===== config.mk =====
export PLATFORM = asap7
export DESIGN_NAME = tl_sink_allocator
export DESIGN_NICKNAME = d
export VERILOG_FILES = /design/src/rtl/tl_sink_allocator.sv
export SDC_FILE = /design/constraint.sdc
export NUM_CORES = 1
export LEC_CHECK = 0
export ABC_AREA = 1
export BUFFER_PORTS_ARGS = -buffer_cell BUFx4_ASAP7_75t_R
export CELL_PAD_IN_SITES_DETAIL_PLACEMENT = 1
export CELL_PAD_IN_SITES_GLOBAL_PLACEMENT = 2
export CORE_AREA = 1.5 1.5 32.7 32.9
export CORNER = BC
export DETAILED_ROUTE_END_ITERATION = 10
export DIE_AREA = 0 0 34.2 34.4
export PLACE_DENSITY_LB_ADDON = 0.1
export RECOVER_POWER = 100
export SLEW_MARGIN = 20
export SYNTH_ARGS = -nofsm -noshare
export SYNTH_HDL_FRONTEND = slang
export SYNTH_SLANG_ARGS = --single-unit

===== constraint.sdc =====
# times in ps, capacitances in fF
create_clock -name clk_i -period 320 [get_ports clk_i]
set_input_delay 16 -clock clk_i [delete_from_list [all_inputs] [get_ports clk_i]]
set_output_delay 16 -clock clk_i [all_outputs]
set_load 1 [all_outputs]

===== src/rtl/tl_sink_allocator.sv =====
// TileLink sink allocator.
// Upstream managers see a HostSinkWidth-bit sink namespace. Each Grant/GrantData
// from the downstream manager takes the lowest free local entry. That entry
// remembers the device sink until the matching GrantAck (E) returns it.
// A, B and C pass straight through.
//
// Payload layouts (MSB first, flat vectors):
//   A: opcode[3] param[3] size source address mask corrupt data
//   B: opcode[3] param[2] size source address mask corrupt data
//   C: opcode[3] param[3] size source address corrupt data
//   D: opcode[3] param[2] size source sink denied corrupt data
//   E: sink
module tl_sink_allocator #(
  parameter int DataWidth       = 64,
  parameter int AddrWidth       = 56,
  parameter int SourceWidth     = 1,
  parameter int HostSinkWidth   = 2,
  parameter int DeviceSinkWidth = 1,
  parameter int MaxSize         = 6,
  localparam int SizeWidth      = $clog2(MaxSize + 1),
  localparam int MaskWidth      = DataWidth / 8,
  localparam int AWidth         = 3 + 3 + SizeWidth + SourceWidth + AddrWidth + MaskWidth + 1 + DataWidth,
  localparam int BWidth         = 3 + 2 + SizeWidth + SourceWidth + AddrWidth + MaskWidth + 1 + DataWidth,
  localparam int CWidth         = 3 + 3 + SizeWidth + SourceWidth + AddrWidth + 1 + DataWidth,
  localparam int HostDWidth     = 3 + 2 + SizeWidth + SourceWidth + HostSinkWidth + 2 + DataWidth,
  localparam int DeviceDWidth   = 3 + 2 + SizeWidth + SourceWidth + DeviceSinkWidth + 2 + DataWidth
) (
  input  logic                       clk_i,
  input  logic                       rst_i,
  // upstream side
  input  logic                       host_a_valid,
  output logic                       host_a_ready,
  input  logic [AWidth-1:0]          host_a,
  output logic                       host_b_valid,
  input  logic                       host_b_ready,
  output logic [BWidth-1:0]          host_b,
  input  logic                       host_c_valid,
  output logic                       host_c_ready,
  input  logic [CWidth-1:0]          host_c,
  output logic                       host_d_valid,
  input  logic                       host_d_ready,
  output logic [HostDWidth-1:0]      host_d,
  input  logic                       host_e_valid,
  output logic                       host_e_ready,
  input  logic [HostSinkWidth-1:0]   host_e,
  // downstream side
  output logic                       device_a_valid,
  input  logic                       device_a_ready,
  output logic [AWidth-1:0]          device_a,
  input  logic                       device_b_valid,
  output logic                       device_b_ready,
  input  logic [BWidth-1:0]          device_b,
  output logic                       device_c_valid,
  input  logic                       device_c_ready,
  output logic [CWidth-1:0]          device_c,
  input  logic                       device_d_valid,
  output logic                       device_d_ready,
  input  logic [DeviceDWidth-1:0]    device_d,
  output logic                       device_e_valid,
  input  logic                       device_e_ready,
  output logic [DeviceSinkWidth-1:0] device_e
);

  localparam int NumEntries   = 2 ** HostSinkWidth;
  localparam int LgBeatBytes  = $clog2(DataWidth / 8);
  localparam int BeatCntWidth = (MaxSize > LgBeatBytes) ? (MaxSize - LgBeatBytes) : 1;

  localparam logic [2:0] OpAccessAckData = 3'd1;
  localparam logic [2:0] OpGrant         = 3'd4;
  localparam logic [2:0] OpGrantData     = 3'd5;

  typedef struct packed {
    logic [2:0]                 opcode;
    logic [1:0]                 param;
    logic [SizeWidth-1:0]       size;
    logic [SourceWidth-1:0]     source;
    logic [DeviceSinkWidth-1:0] sink;
    logic                       denied;
    logic                       corrupt;
    logic [DataWidth-1:0]       data;
  } device_d_t;

  typedef struct packed {
    logic [2:0]               opcode;
    logic [1:0]               param;
    logic [SizeWidth-1:0]     size;
    logic [SourceWidth-1:0]   source;
    logic [HostSinkWidth-1:0] sink;
    logic                     denied;
    logic                     corrupt;
    logic [DataWidth-1:0]     data;
  } host_d_t;

  // Beats after the first in a D message; only data-carrying opcodes span beats.
  function automatic logic [BeatCntWidth-1:0] beat_len(input logic [2:0]           opcode,
                                                       input logic [SizeWidth-1:0] size);
    logic [BeatCntWidth-1:0] len;
    len = '0;
    if ((opcode == OpAccessAckData || opcode == OpGrantData) && int'(size) > LgBeatBytes) begin
      len = BeatCntWidth'((1 << (int'(size) - LgBeatBytes)) - 1);
    end
    return len;
  endfunction

  device_d_t                  dev_d;
  host_d_t                    host_d_s;

  logic [NumEntries-1:0]      entry_vld_q;
  logic [NumEntries-1:0]      entry_vld_d;
  logic [DeviceSinkWidth-1:0] entry_sink_q [NumEntries];
  logic [BeatCntWidth-1:0]    beat_cnt_q;
  logic [HostSinkWidth-1:0]   cur_idx_q;

  logic                       free_found;
  logic [HostSinkWidth-1:0]   free_idx;
  logic                       d_first;
  logic                       is_grant;
  logic                       stall;
  logic                       d_fire;
  logic                       alloc_fire;
  logic                       e_fire;

  assign device_a_valid = host_a_valid;
  assign host_a_ready   = device_a_ready;
  assign device_a       = host_a;

  assign host_b_valid   = device_b_valid;
  assign device_b_ready = host_b_ready;
  assign host_b         = device_b;

  assign device_c_valid = host_c_valid;
  assign host_c_ready   = device_c_ready;
  assign device_c       = host_c;

  assign dev_d = device_d;

  // Lowest-numbered entry free in the registered state; freeing this cycle does not count.
  always_comb begin
    free_found = 1'b0;
    free_idx   = '0;
    for (int i = NumEntries - 1; i >= 0; i--) begin
      if (!entry_vld_q[i]) begin
        free_found = 1'b1;
        free_idx   = HostSinkWidth'(i);
      end
    end
  end

  assign d_first  = (beat_cnt_q == '0);
  assign is_grant = (dev_d.opcode == OpGrant) || (dev_d.opcode == OpGrantData);
  // Only the first beat of a Grant needs an entry; later GrantData beats reuse cur_idx.
  assign stall    = device_d_valid && d_first && is_grant && !free_found;

  assign host_d_valid   = device_d_valid && !stall;
  assign device_d_ready = host_d_ready && !stall;
  assign d_fire         = device_d_valid && device_d_ready;
  assign alloc_fire     = d_fire && d_first && is_grant;

  // D payload forwarded unchanged apart from the sink rename.
  always_comb begin
    host_d_s         = '0;
    host_d_s.opcode  = dev_d.opcode;
    host_d_s.param   = dev_d.param;
    host_d_s.size    = dev_d.size;
    host_d_s.source  = dev_d.source;
    host_d_s.denied  = dev_d.denied;
    host_d_s.corrupt = dev_d.corrupt;
    host_d_s.data    = dev_d.data;
    if (is_grant) begin
      host_d_s.sink = d_first ? free_idx : cur_idx_q;
    end
  end

  assign host_d = host_d_s;

  assign device_e_valid = host_e_valid;
  assign host_e_ready   = device_e_ready;
  assign device_e       = entry_sink_q[host_e];
  assign e_fire         = host_e_valid && device_e_ready;

  // Entry occupancy update; the allocation is applied last so it wins an index clash.
  always_comb begin
    entry_vld_d = entry_vld_q;
    if (e_fire) begin
      entry_vld_d[host_e] = 1'b0;
    end
    if (alloc_fire) begin
      entry_vld_d[free_idx] = 1'b1;
    end
  end

  // Control state: occupancy, burst counter and the index owned by the current burst.
  always_ff @(posedge clk_i or posedge rst_i) begin
    if (rst_i) begin
      entry_vld_q <= '0;
      beat_cnt_q  <= '0;
      cur_idx_q   <= '0;
    end else begin
      entry_vld_q <= entry_vld_d;
      if (d_fire) begin
        beat_cnt_q <= d_first ? beat_len(dev_d.opcode, dev_d.size)
                              : beat_cnt_q - BeatCntWidth'(1);
      end
      if (alloc_fire) begin
        cur_idx_q <= free_idx;
      end
    end
  end

  // Device sink captured on allocation; meaningful only while the entry is valid.
  always_ff @(posedge clk_i) begin
    if (alloc_fire) begin
      entry_sink_q[free_idx] <= dev_d.sink;
    end
  end

  // A GrantAck for an entry that was never granted means upstream lost track of its sinks.
  always @(posedge clk_i) begin
    if (!rst_i && e_fire) begin
      assert (entry_vld_q[host_e])
        else $error("tl_sink_allocator: E beat for unallocated sink %0d", host_e);
    end
  end

endmodule


==> impl_metrics.py, run 1 <==
metrics = {
    "power": {
        "powerDensity_nw_per_um2": 13380,
        "pwr-share-comb_pct": 43.3,
        "switching_share_pct": 39.21,
        "p_sw_uw": 139.3,
        "pwr-share-seq_pct": 31.4,
        "clockPowerShare_pct": 25.3,
        "p_int_uw": 215.9,
        "irDropWorstVdd_v": 0.001256,
        "leakagePower_nw": 10.45,
    },
    "critical_path": {
        "critPathRequiredTime_ps": 304,
        "end_kind": "output port",
        "path_max_fanout": 7,
        "critical_path_class": "flip-flop to output port",
        "cp_data_arrival_time_ps": 212,
        "cp-start-kind": "flip-flop",
    },
    "clocking": {
        "post-cts-setup-buffer-count": 0,
        "clock-sinks": 13,
        "cts_max_level": 1,
        "cts-root-buf": "BUFx8",
        "holdBufCountCts": 0,
        "clk_latency_ps": 35,
        "cts.clk_slew.worst_paths_ps": 12,
        "cts_buffer_depth": 2,
        "cts_inserted_buffers": 3,
        "post_cts_resized": 0,
        "tritoncts": "built",
    },
    "synthesis": {
        "synth_largest_area_cell": "BUFx2",
        "syn-instance-count": 611,
        "synth_top_area_share_pct": 71.08,
        "avgSynthCellArea_sq_um": 0.08242,
        "synthTopCellsByArea": "BUFx2 (71%), DFFASRHQNx1 (6.8%), NAND2x1 (3.5%), DFFHQNx1 (2.3%), OAI21x1 (2.3%)",
        "ys_seq_area_share_pct": 9.091,
        "synth_seq_cells": 13,
        "synth_warnings": 1,
        "syn_area_sq_um": 50.36,
        "ys_types": 23,
    },
    "timing": {
        "slew_violations": 0,
        "fin_setup_tns_ps": 0,
        "fin_ws_ps": 91.89,
        "setup_viol": 0,
        "period_minus_slack_ps": 228.1,
        "tightest_slew_ps": 80.01,
        "finalHoldViolCount": 0,
        "grt_setup_unrepaired": "false",
        "maxClockFrequency_mhz": 4384,
        "clock_skew_ps": 2.098,
        "slew-limit-headroom_pct": 75.00,
        "finalCritPeriodShare_pct": 71.28,
    },
    "drt": {
        "viasPerCell": 5.043,
        "drtIter0Drc": 18,
        "first_pass_iters": 2,
        "ant_nets": 0,
        "drc": 0,
        "routedWlPerCell_microns": 4.827,
        "vias": 2249,
        "drt_wl_total_microns": 2153,
    },
    "finish": {
        "diodes": 0,
        "multi_input_area_sq_um": 8.471,
        "final_common_cell": "BUFx4",
        "drive_gt1_share_pct": 31.01,
        "area_delta_synth_final_pct": -47.28,
        "mostFrequentLayoutCells": "BUFx4 (27), INVx1 (26), NAND2x1 (20)",
        "layout.area.seq_sq_um": 4.578,
        "num-nets-final": 657,
        "nFillCells": 3338,
    },
    "die": {
        "die_h_microns": 34.40,
        "die_w_microns": 34.20,
        "core_sq_um": 967.5,
        "die_area_sq_um": 1176,
        "io_pins": 994,
        "rows": 115,
        "floorplan.initialDensity_pct": 5.205,
    },
    "grt": {
        "grtUsageTotal_pct": 2.000,
        "grt_overflow": 0,
        "grt_pass1_vias": 2110,
        "grt_first_pass_wirelength_microns": 2444,
        "grt_max_degree": 10,
    },
    "placement": {
        "dp_hpwl_microns": 1878,
        "gp_congestion": 0.4884,
        "post-place-ws_ps": 126.2,
        "numPortBuffers": 27,
    },
    "flow_run": {
        "maxCapViolations": 0,
    },
    "outcome": {
        "status": "completed",
    },
    "hold_path": {
        "hold_path.class": "primary input to asynchronous set/reset pin",
    },
}
cell type report:
cell class                      instances  area share (%)
Inverter                               27           4.503
Tie cell                                9           1.483
Sequential cell                        13           17.24
Tap cell                              288           31.63
Clock buffer                            4           2.856
Multi-Input combinational cell         78           31.91
Timing Repair Buffer                   27           10.38
power groups by stage:
stage	registers, mW	logic (mW)	clock network [mW]
floorplan	0.112	0.269	0
finish	0.112	0.154	0.0897
global placement	0.116	0.164	0
detailed placement	0.116	0.162	0
global route	0.113	0.168	0.0935
CTS	0.115	0.163	0.0920
synthesized netlist by cell type:
master,count
BUFx2,491
INVx1,26
NAND2x1,20
NOR2x1,10
OAI21x1,10
DFFASRHQNx1,9
AO21x1,8
AND2x2,5
AOI21x1,5
OA21x2,5
DFFHQNx1,4
NAND3x1,4
NAND2x2,2
NAND3x2,2
NOR2x2,2
AND3x1,1
AO22x1,1
AO31x2,1
BUFx6f,1
INVx2,1
NOR3x1,1
TIEHIx1,1
XNOR2x2,1
final timing paths:
kind | slack, ps | cells past startpoint | endpoint | start
setup / recovery | 92 | 4 | device_d_ready | beat_cnt_q[1]
hold / removal | 3 | 2 | entry_vld_q[0] | rst_i
setup reg to reg | 121 | 5 | cur_idx_q[0] | beat_cnt_q[1]
hold reg to reg | 42 | 1 | cur_idx_q[1] | cur_idx_q[1]
max in group asynchronous | 303 | 2 | beat_cnt_q[1] | rst_i
min in group clk_i | 15 | 3 | entry_sink_q[0] | device_d[66]
layer usage:
layer / share of wire, % / vias to the layer above / routed length, microns / GRT usage, %
M4: 24 / 707 / 518 / 2.374
M3: 20 / 235 / 434 / 1.832
M1: - / 436 / - / -
M6: 8.4 / 20 / 180 / 1.821
M2: 11 / 621 / 235 / 1.201
M5: 35 / 230 / 763 / 4.187
M7: 0.88 / - / 19 / 0.1412
stage by stage:
step | area (sq um) | hold WS (ps) | power, mW | util, % | cells
floorplan | 50.71 | 13.14 | 0.3814 | - | 619
global placement | 25.92 | 32.02 | 0.2803 | 2.680 | 442
detailed placement | 25.92 | 32.02 | 0.2784 | 2.680 | 442
CTS | 26.68 | 3.603 | 0.3695 | 2.758 | 446
global route | 26.55 | 6.783 | 0.3751 | 2.744 | 446
finish | 26.55 | 3.344 | 0.3552 | 2.744 | 446
worst max-delay path: stages, from the launching register on:
cell and delay, ps:
DFFASRHQNx1 51, NAND3x1 41, NOR2x2 19, AOI21x1 32, BUFx4 30
kinds of logic after synthesis:
logic type / synth area share, %
other: 0.08686
XOR/XNOR: 0.3185
AND/OR/NAND/NOR: 10.16
buffers and inverters: 73.74
AO/OA/AOI/OAI: 6.601
flip-flops: 9.091
sequential cells by signal, indices dropped and copies added, names as in the netlist:
| register | flops |
|---|---|
| beat_cnt_q | 3 |
| cur_idx_q | 2 |
| entry_sink_q | 4 |
| entry_vld_q | 4 |
Note: power is estimated with default switching activity, not from simulation.
==> run 2, diff against run 1 <==
- ABC_AREA: 1 -> 0
- CORE_AREA: 1.5 1.5 32.7 32.9 -> 1.5 1.5 32.1 32.3
- DIE_AREA: 0 0 34.2 34.4 -> 0 0 33.6 33.8
- clock period: 320 -> 226 ps (I/O delays scaled with it)
==> run 2 against run 1 <==
  * Design area shrank 7.5%
  * Worst setup slack lost 80 ps
  * First-iteration DRC count grew to 2.7 times the previous value
  * Critical endpoint unchanged
==> impl_metrics.py, run 2 <==
metrics = {
    "critical_path": {
        "endpoint": "device_d_ready",
        "end_kind": "output port",
        "critPathLaunch": "entry_vld_q[1]",
        "r2r_cells": 4,
        "critical_path_class": "flip-flop to output port",
        "cp.buffers_inverters": 1,
        "cp-start-kind": "flip-flop",
        "critPathRequiredTime_ps": 215,
        "cp_data_arrival_time_ps": 203,
        "cpPeakStageDelay_ps": 50,
        "cp.depth": 4,
        "r2r_start": "beat_cnt_q[2]",
        "path_cells": "OR4x1 -> OR5x2 -> AND2x2 -> BUFx4",
        "cp_top_family": "simple AND/OR/NAND/NOR gates",
        "slowest_stage": "OR5x2",
        "path_max_fanout": 5,
        "timing.rr.end": "cur_idx_q[0]",
        "regToRegSetupSlack_ps": 15,
    },
    "finish": {
        "area_delta_synth_final_pct": -49.08,
        "diodes": 0,
        "stdcell_count": 427,
        "final_common_cell": "BUFx4",
        "drive_gt1_share_pct": 38.19,
        "top_regs": "entry_sink_q (4), entry_vld_q (4), beat_cnt_q (3)",
        "utilization_pct": 2.635,
        "mostFrequentLayoutCells": "BUFx4 (27), INVx1 (21), AO21x1 (12)",
        "nFillCells": 3238,
        "num-nets-final": 643,
    },
    "power": {
        "p_int_uw": 274.8,
        "powerDensity_nw_per_um2": 16670,
        "clockPowerShare_pct": 31.2,
        "leakagePower_nw": 10.21,
        "switching_share_pct": 32.92,
        "pwr-share-seq_pct": 31.2,
        "power_uw": 409.6,
        "irDropWorstVdd_v": 0.003195,
        "p_sw_uw": 134.8,
        "pwr-share-comb_pct": 37.6,
    },
    "synthesis": {
        "ys_types": 28,
        "synth-main-ff-cell": "DFFASRHQNx1",
        "avgSynthCellArea_sq_um": 0.08149,
        "synth_warnings": 1,
        "synth_most_common_cell": "BUFx2",
        "async_reset_ff_share_pct": 69.23,
        "synth_seq_cells": 13,
        "ys_seq_area_share_pct": 9.489,
        "synthTopCellsByCount": "BUFx2 (492), INVx1 (21), AO21x1 (12)",
        "syn-instance-count": 592,
        "synth_top_area_share_pct": 74.34,
        "synthTopCellsByArea": "BUFx2 (74%), DFFASRHQNx1 (7.1%), DFFHQNx1 (2.4%), AO21x1 (2.2%), INVx1 (1.9%)",
        "synth_largest_area_cell": "BUFx2",
        "syn_area_sq_um": 48.25,
    },
    "drt": {
        "drc": 0,
        "first_pass_iters": 2,
        "drt_wl_total_microns": 1995,
        "m4_length_microns": 563,
        "wl_m2_microns": 362,
        "vias": 2270,
        "drtIter0Drc": 48,
        "routedWlPerCell_microns": 4.672,
        "ant_nets": 0,
        "dr_wl_m3_microns": 300,
        "viasPerCell": 5.316,
    },
    "timing": {
        "clock_skew_ps": 1.371,
        "setup_viol": 0,
        "period_minus_slack_ps": 214.1,
        "finalCritPeriodShare_pct": 94.74,
        "maxClockFrequency_mhz": 4670,
        "tightest_slew_ps": 115.0,
        "finalHoldViolCount": 0,
        "grt_setup_unrepaired": "false",
        "fin_setup_tns_ps": 0,
        "slew_violations": 0,
        "slew-limit-headroom_pct": 64.06,
    },
    "placement": {
        "dp_hpwl_microns": 1668,
        "numPortBuffers": 27,
        "dp_cells": 421,
        "gp_congestion": 0.4804,
    },
    "clocking": {
        "post_cts_resized": 0,
        "cts_inserted_buffers": 3,
        "clock-sinks": 13,
        "tritoncts": "built",
        "cts_buffer_depth": 2,
        "cts_max_level": 1,
        "cts-root-buf": "BUFx8",
        "clk_latency_ps": 34,
        "cts.clk_slew.worst_paths_ps": 11,
    },
    "flow_run": {
        "maxCapViolations": 0,
    },
    "outcome": {
        "status": "completed",
    },
    "grt": {
        "grt_max_degree": 16,
        "grt_pass1_vias": 2205,
        "grt_first_pass_wirelength_microns": 2320,
        "grt_overflow": 0,
        "grtUsageTotal_pct": 1.900,
    },
    "die": {
        "die_w_microns": 33.60,
        "core_sq_um": 932.5,
        "rows": 113,
        "die_h_microns": 33.80,
        "floorplan.initialDensity_pct": 5.174,
        "io_pins": 994,
        "die_area_sq_um": 1136,
    },
    "hold_path": {
        "hold_path.class": "primary input to flip-flop",
    },
}
-- run 2: cell types whose count changed after synthesis, moves of 3 or more --
cell,before,now
AO21x1,8,12
AND3x1,1,8
OA211x2,0,3
AND4x1,0,3
INVx1,26,21
OAI21x1,10,0
NAND2x1,20,5
NOR2x1,10,3
-- run 2: how the worst min path moves through the flow --
| stage | endpoint | cells past startpoint | slack (ps) | start |
|---|---|---|---|---|
| floorplan | beat_cnt_q[0] | 1 | 8 | rst_i |
| global placement | device_a[103] | 0 | 23 | host_a[103] |
| detailed placement | device_a[103] | 0 | 23 | host_a[103] |
| CTS | beat_cnt_q[2] | 2 | 0.6 | device_d[69] |
| global route | entry_sink_q[3] | 2 | 1 | device_d[66] |
| finish | entry_sink_q[3] | 2 | 1 | device_d[66] |
-- run 2: power by group through the flow --
| stage | registers, mW | logic (mW) | clock network (mW) |
|---|---|---|---|
| 6_report | 0.128 | 0.154 | 0.128 |
| 5_1_grt | 0.130 | 0.165 | 0.135 |
| 4_1_cts | 0.129 | 0.161 | 0.133 |
| 3_5_place_dp | 0.130 | 0.160 | 0 |
| 3_3_place_gp | 0.131 | 0.162 | 0 |
| 2_1_floorplan | 0.134 | 0.307 | 0 |
-- run 2: logic make-up (layout without fill, tap and decap cells) --
logic type             Yosys count  after routing  synth area share [%]
AO/OA/AOI/OAI                   26             26                 5.500
buffers and inverters          516             60                 76.97
flip-flops                      13             13                 9.489
other                            1              9               0.09066
AND/OR/NAND/NOR                 36             36                 7.948
-- run 2: what timing repair did --
item,CTS,global route
endpoints found under the hold margin,9,0
setup endpoints to repair,2,0
hold buffers,1,0
setup buffers,1,0
-- run 2: final cells by class --
cell class / count / area (sq um) / share of cell area (%)
Timing Repair Buffer: 35 / 3.412 / 13.89
Multi-Input combinational cell: 62 / 6.255 / 25.46
Inverter: 21 / 0.9185 / 3.739
Clock buffer: 4 / 0.7582 / 3.086
Sequential cell: 13 / 4.578 / 18.64
Tie cell: 9 / 0.3937 / 1.602
Tap cell: 283 / 8.252 / 33.59
-- run 2: per-layer routing --
layer	share of wire, %	vias to the layer above	global-route usage [%]
M1	-	422	-
M3	15	231	1.227
M4	28	679	2.766
M6	11	12	2.480
M7	1.0	-	0.1656
M5	27	302	2.747
M2	18	624	1.934
-- run 2: per-stage QoR --
stage	cell area (sq um)	setup slack, ps	hold WS, ps
after CTS	24.83	6.243	0.6497
final	24.57	11.88	1.203
after global routing	24.57	3.834	1.184
after detailed placement	23.91	34.74	22.62
after floorplan	48.60	37.97	8.437
after global placement	23.91	36.81	22.62
-- run 2: worst reg2reg max path: cells and delay by family, from the launching register on --
family,cells,stage delay [ps]
AND/OR/NAND/NOR,3,138
flip-flops,1,48
AO/OA/AOI/OAI,1,12
==> run 3, diff against run 2 <==
- CORE_AREA: 1.5 1.5 32.1 32.3 -> 1 1 33.4 33.6
- DIE_AREA: 0 0 33.6 33.8 -> 0 0 34.4 34.6
==> run 3 against run 2 <==
  * Via count down 1.1%
  * Worst hold slack improved by 0.79 ps
  * Highest routed layer unchanged
  * Sequential power is essentially flat
  * Sequential share of layout area fell by 0.27 points
  * Design area is 1.5% higher
==> impl_metrics.py, run 3 (synthesis results as in run 2) <==
metrics = {
    "clocking": {
        "clk_latency_ps": 33,
        "cts_max_level": 1,
        "cts-root-buf": "BUFx8",
        "clock-sinks": 13,
        "cts.clk_slew.worst_paths_ps": 10,
        "tritoncts": "built",
        "cts_inserted_buffers": 3,
        "post_cts_resized": 0,
        "cts_buffer_depth": 2,
    },
    "timing": {
        "tightest_slew_ps": 113.0,
        "grt_setup_unrepaired": "false",
        "finalCritPeriodShare_pct": 93.74,
        "maxClockFrequency_mhz": 4720,
        "slew_violations": 0,
        "setup_viol": 0,
        "finalHoldViolCount": 0,
        "slew-limit-headroom_pct": 64.68,
        "fin_setup_tns_ps": 0,
        "clock_skew_ps": 0.7356,
        "period_minus_slack_ps": 211.8,
    },
    "finish": {
        "top_regs": "entry_sink_q (4), entry_vld_q (4), beat_cnt_q (3)",
        "utilization_pct": 2.379,
        "num-nets-final": 643,
        "drive_gt1_share_pct": 38.19,
        "diodes": 0,
        "area_delta_synth_final_pct": -48.32,
        "final_common_cell": "BUFx4",
        "fin_area_sq_um": 24.93,
        "mostFrequentLayoutCells": "BUFx4 (27), INVx1 (21), AO21x1 (12)",
        "stdcell_count": 445,
    },
    "die": {
        "core_sq_um": 1048,
        "floorplan.initialDensity_pct": 4.603,
        "io_pins": 994,
        "rows": 120,
        "die_h_microns": 34.60,
        "die_w_microns": 34.40,
        "die_area_sq_um": 1190,
    },
    "drt": {
        "vias": 2244,
        "drtIter0Drc": 24,
        "routedWlPerCell_microns": 4.400,
        "first_pass_iters": 3,
        "ant_nets": 0,
        "wl_m2_microns": 356,
        "viasPerCell": 5.043,
        "drt_wl_total_microns": 1958,
        "dr_wl_m3_microns": 303,
        "drc": 0,
        "m4_length_microns": 463,
    },
    "critical_path": {
        "critPathRequiredTime_ps": 215,
        "cp_data_arrival_time_ps": 201,
        "cp.buffers_inverters": 1,
        "cp-start-kind": "flip-flop",
        "end_kind": "output port",
        "path_max_fanout": 5,
        "slowest_stage": "OR5x2",
        "cpPeakStageDelay_ps": 49,
        "cp_top_family": "simple AND/OR/NAND/NOR gates",
        "path_cells": "OR4x1 -> OR5x2 -> AND2x2 -> BUFx4",
        "critical_path_class": "flip-flop to output port",
    },
    "outcome": {
        "status": "completed",
    },
    "power": {
        "powerDensity_nw_per_um2": 15330,
        "power_uw": 382.2,
        "leakagePower_nw": 10.02,
        "irDropWorstVdd_v": 0.002295,
    },
    "grt": {
        "grt_max_degree": 16,
        "grtUsageTotal_pct": 1.780,
        "grt_pass1_vias": 2134,
        "grt_first_pass_wirelength_microns": 2286,
        "grt_overflow": 0,
    },
    "hold_path": {
        "hold_path.class": "primary input to flip-flop",
    },
    "placement": {
        "numPortBuffers": 27,
        "dp_hpwl_microns": 1644,
        "dpl_cell_area_sq_um": 24.44,
        "dp_cells": 439,
        "gp_congestion": 0.4782,
    },
    "flow_run": {
        "maxCapViolations": 0,
    },
}
[run 3: worst paths after layout]
check                          startpoint        endpoint  slack (ps)  cells past startpoint
setup / recovery           entry_vld_q[0]  device_d_ready          14                      4
hold / removal               device_d[69]   beat_cnt_q[2]           2                      2
setup reg to reg            beat_cnt_q[2]    cur_idx_q[0]          21                      4
hold reg to reg              cur_idx_q[1]    cur_idx_q[1]          44                      1
max in group asynchronous           rst_i    cur_idx_q[0]         205                      3
min in group asynchronous           rst_i   beat_cnt_q[0]          10                      3
[run 3: stage by stage]
stage / setup slack [ps] / hold slack [ps]
6_report: 14.15 / 1.993
2_1_floorplan: 37.97 / 8.437
5_1_grt: 6.894 / 1.274
3_5_place_dp: 34.37 / 22.62
3_3_place_gp: 36.61 / 22.62
4_1_cts: 8.580 / 0.7166
[run 3: report_power, final]
group / switching (mW) / internal (mW) / leakage [nW]
combinational: 0.0804 / 0.0725 / 7.89
sequential: 0.0151 / 0.113 / 1.63
clock: 0.0358 / 0.0657 / 0.500
[run 3: worst register-to-register path, stage delays in order (launching register included)]
cell         delay (ps)
DFFASRHQNx1          48
AND3x1               24
AND5x1               71
AND4x2               38
AO21x1               12
[run 3: area by class of cell]
type	count	area (sq um)
fillers	3579	1023
well taps	301	8.777
multi-input cells	62	6.255
flip-flops and latches	13	4.578
repair buffers	35	3.412
inverters	21	0.9185
clock buffers	4	0.5978
tie cells	9	0.3937
[run 3: timing repair]
| action | 4_1_cts | 5_1_grt |
|---|---|---|
| hold buffers | 1 | 0 |
| endpoints found under the hold margin | 9 | 0 |
| setup endpoints to repair | 2 | 0 |
| setup buffers | 1 | 0 |
[run 3: metal layers]
metal,part of all wire (%),up-vias,track usage [%]
M1,-,422,-
M5,27,332,2.521
M6,14,14,2.787
M2,18,631,1.836
M4,24,686,2.177
M7,1.3,-,0.1914
M3,15,159,1.233
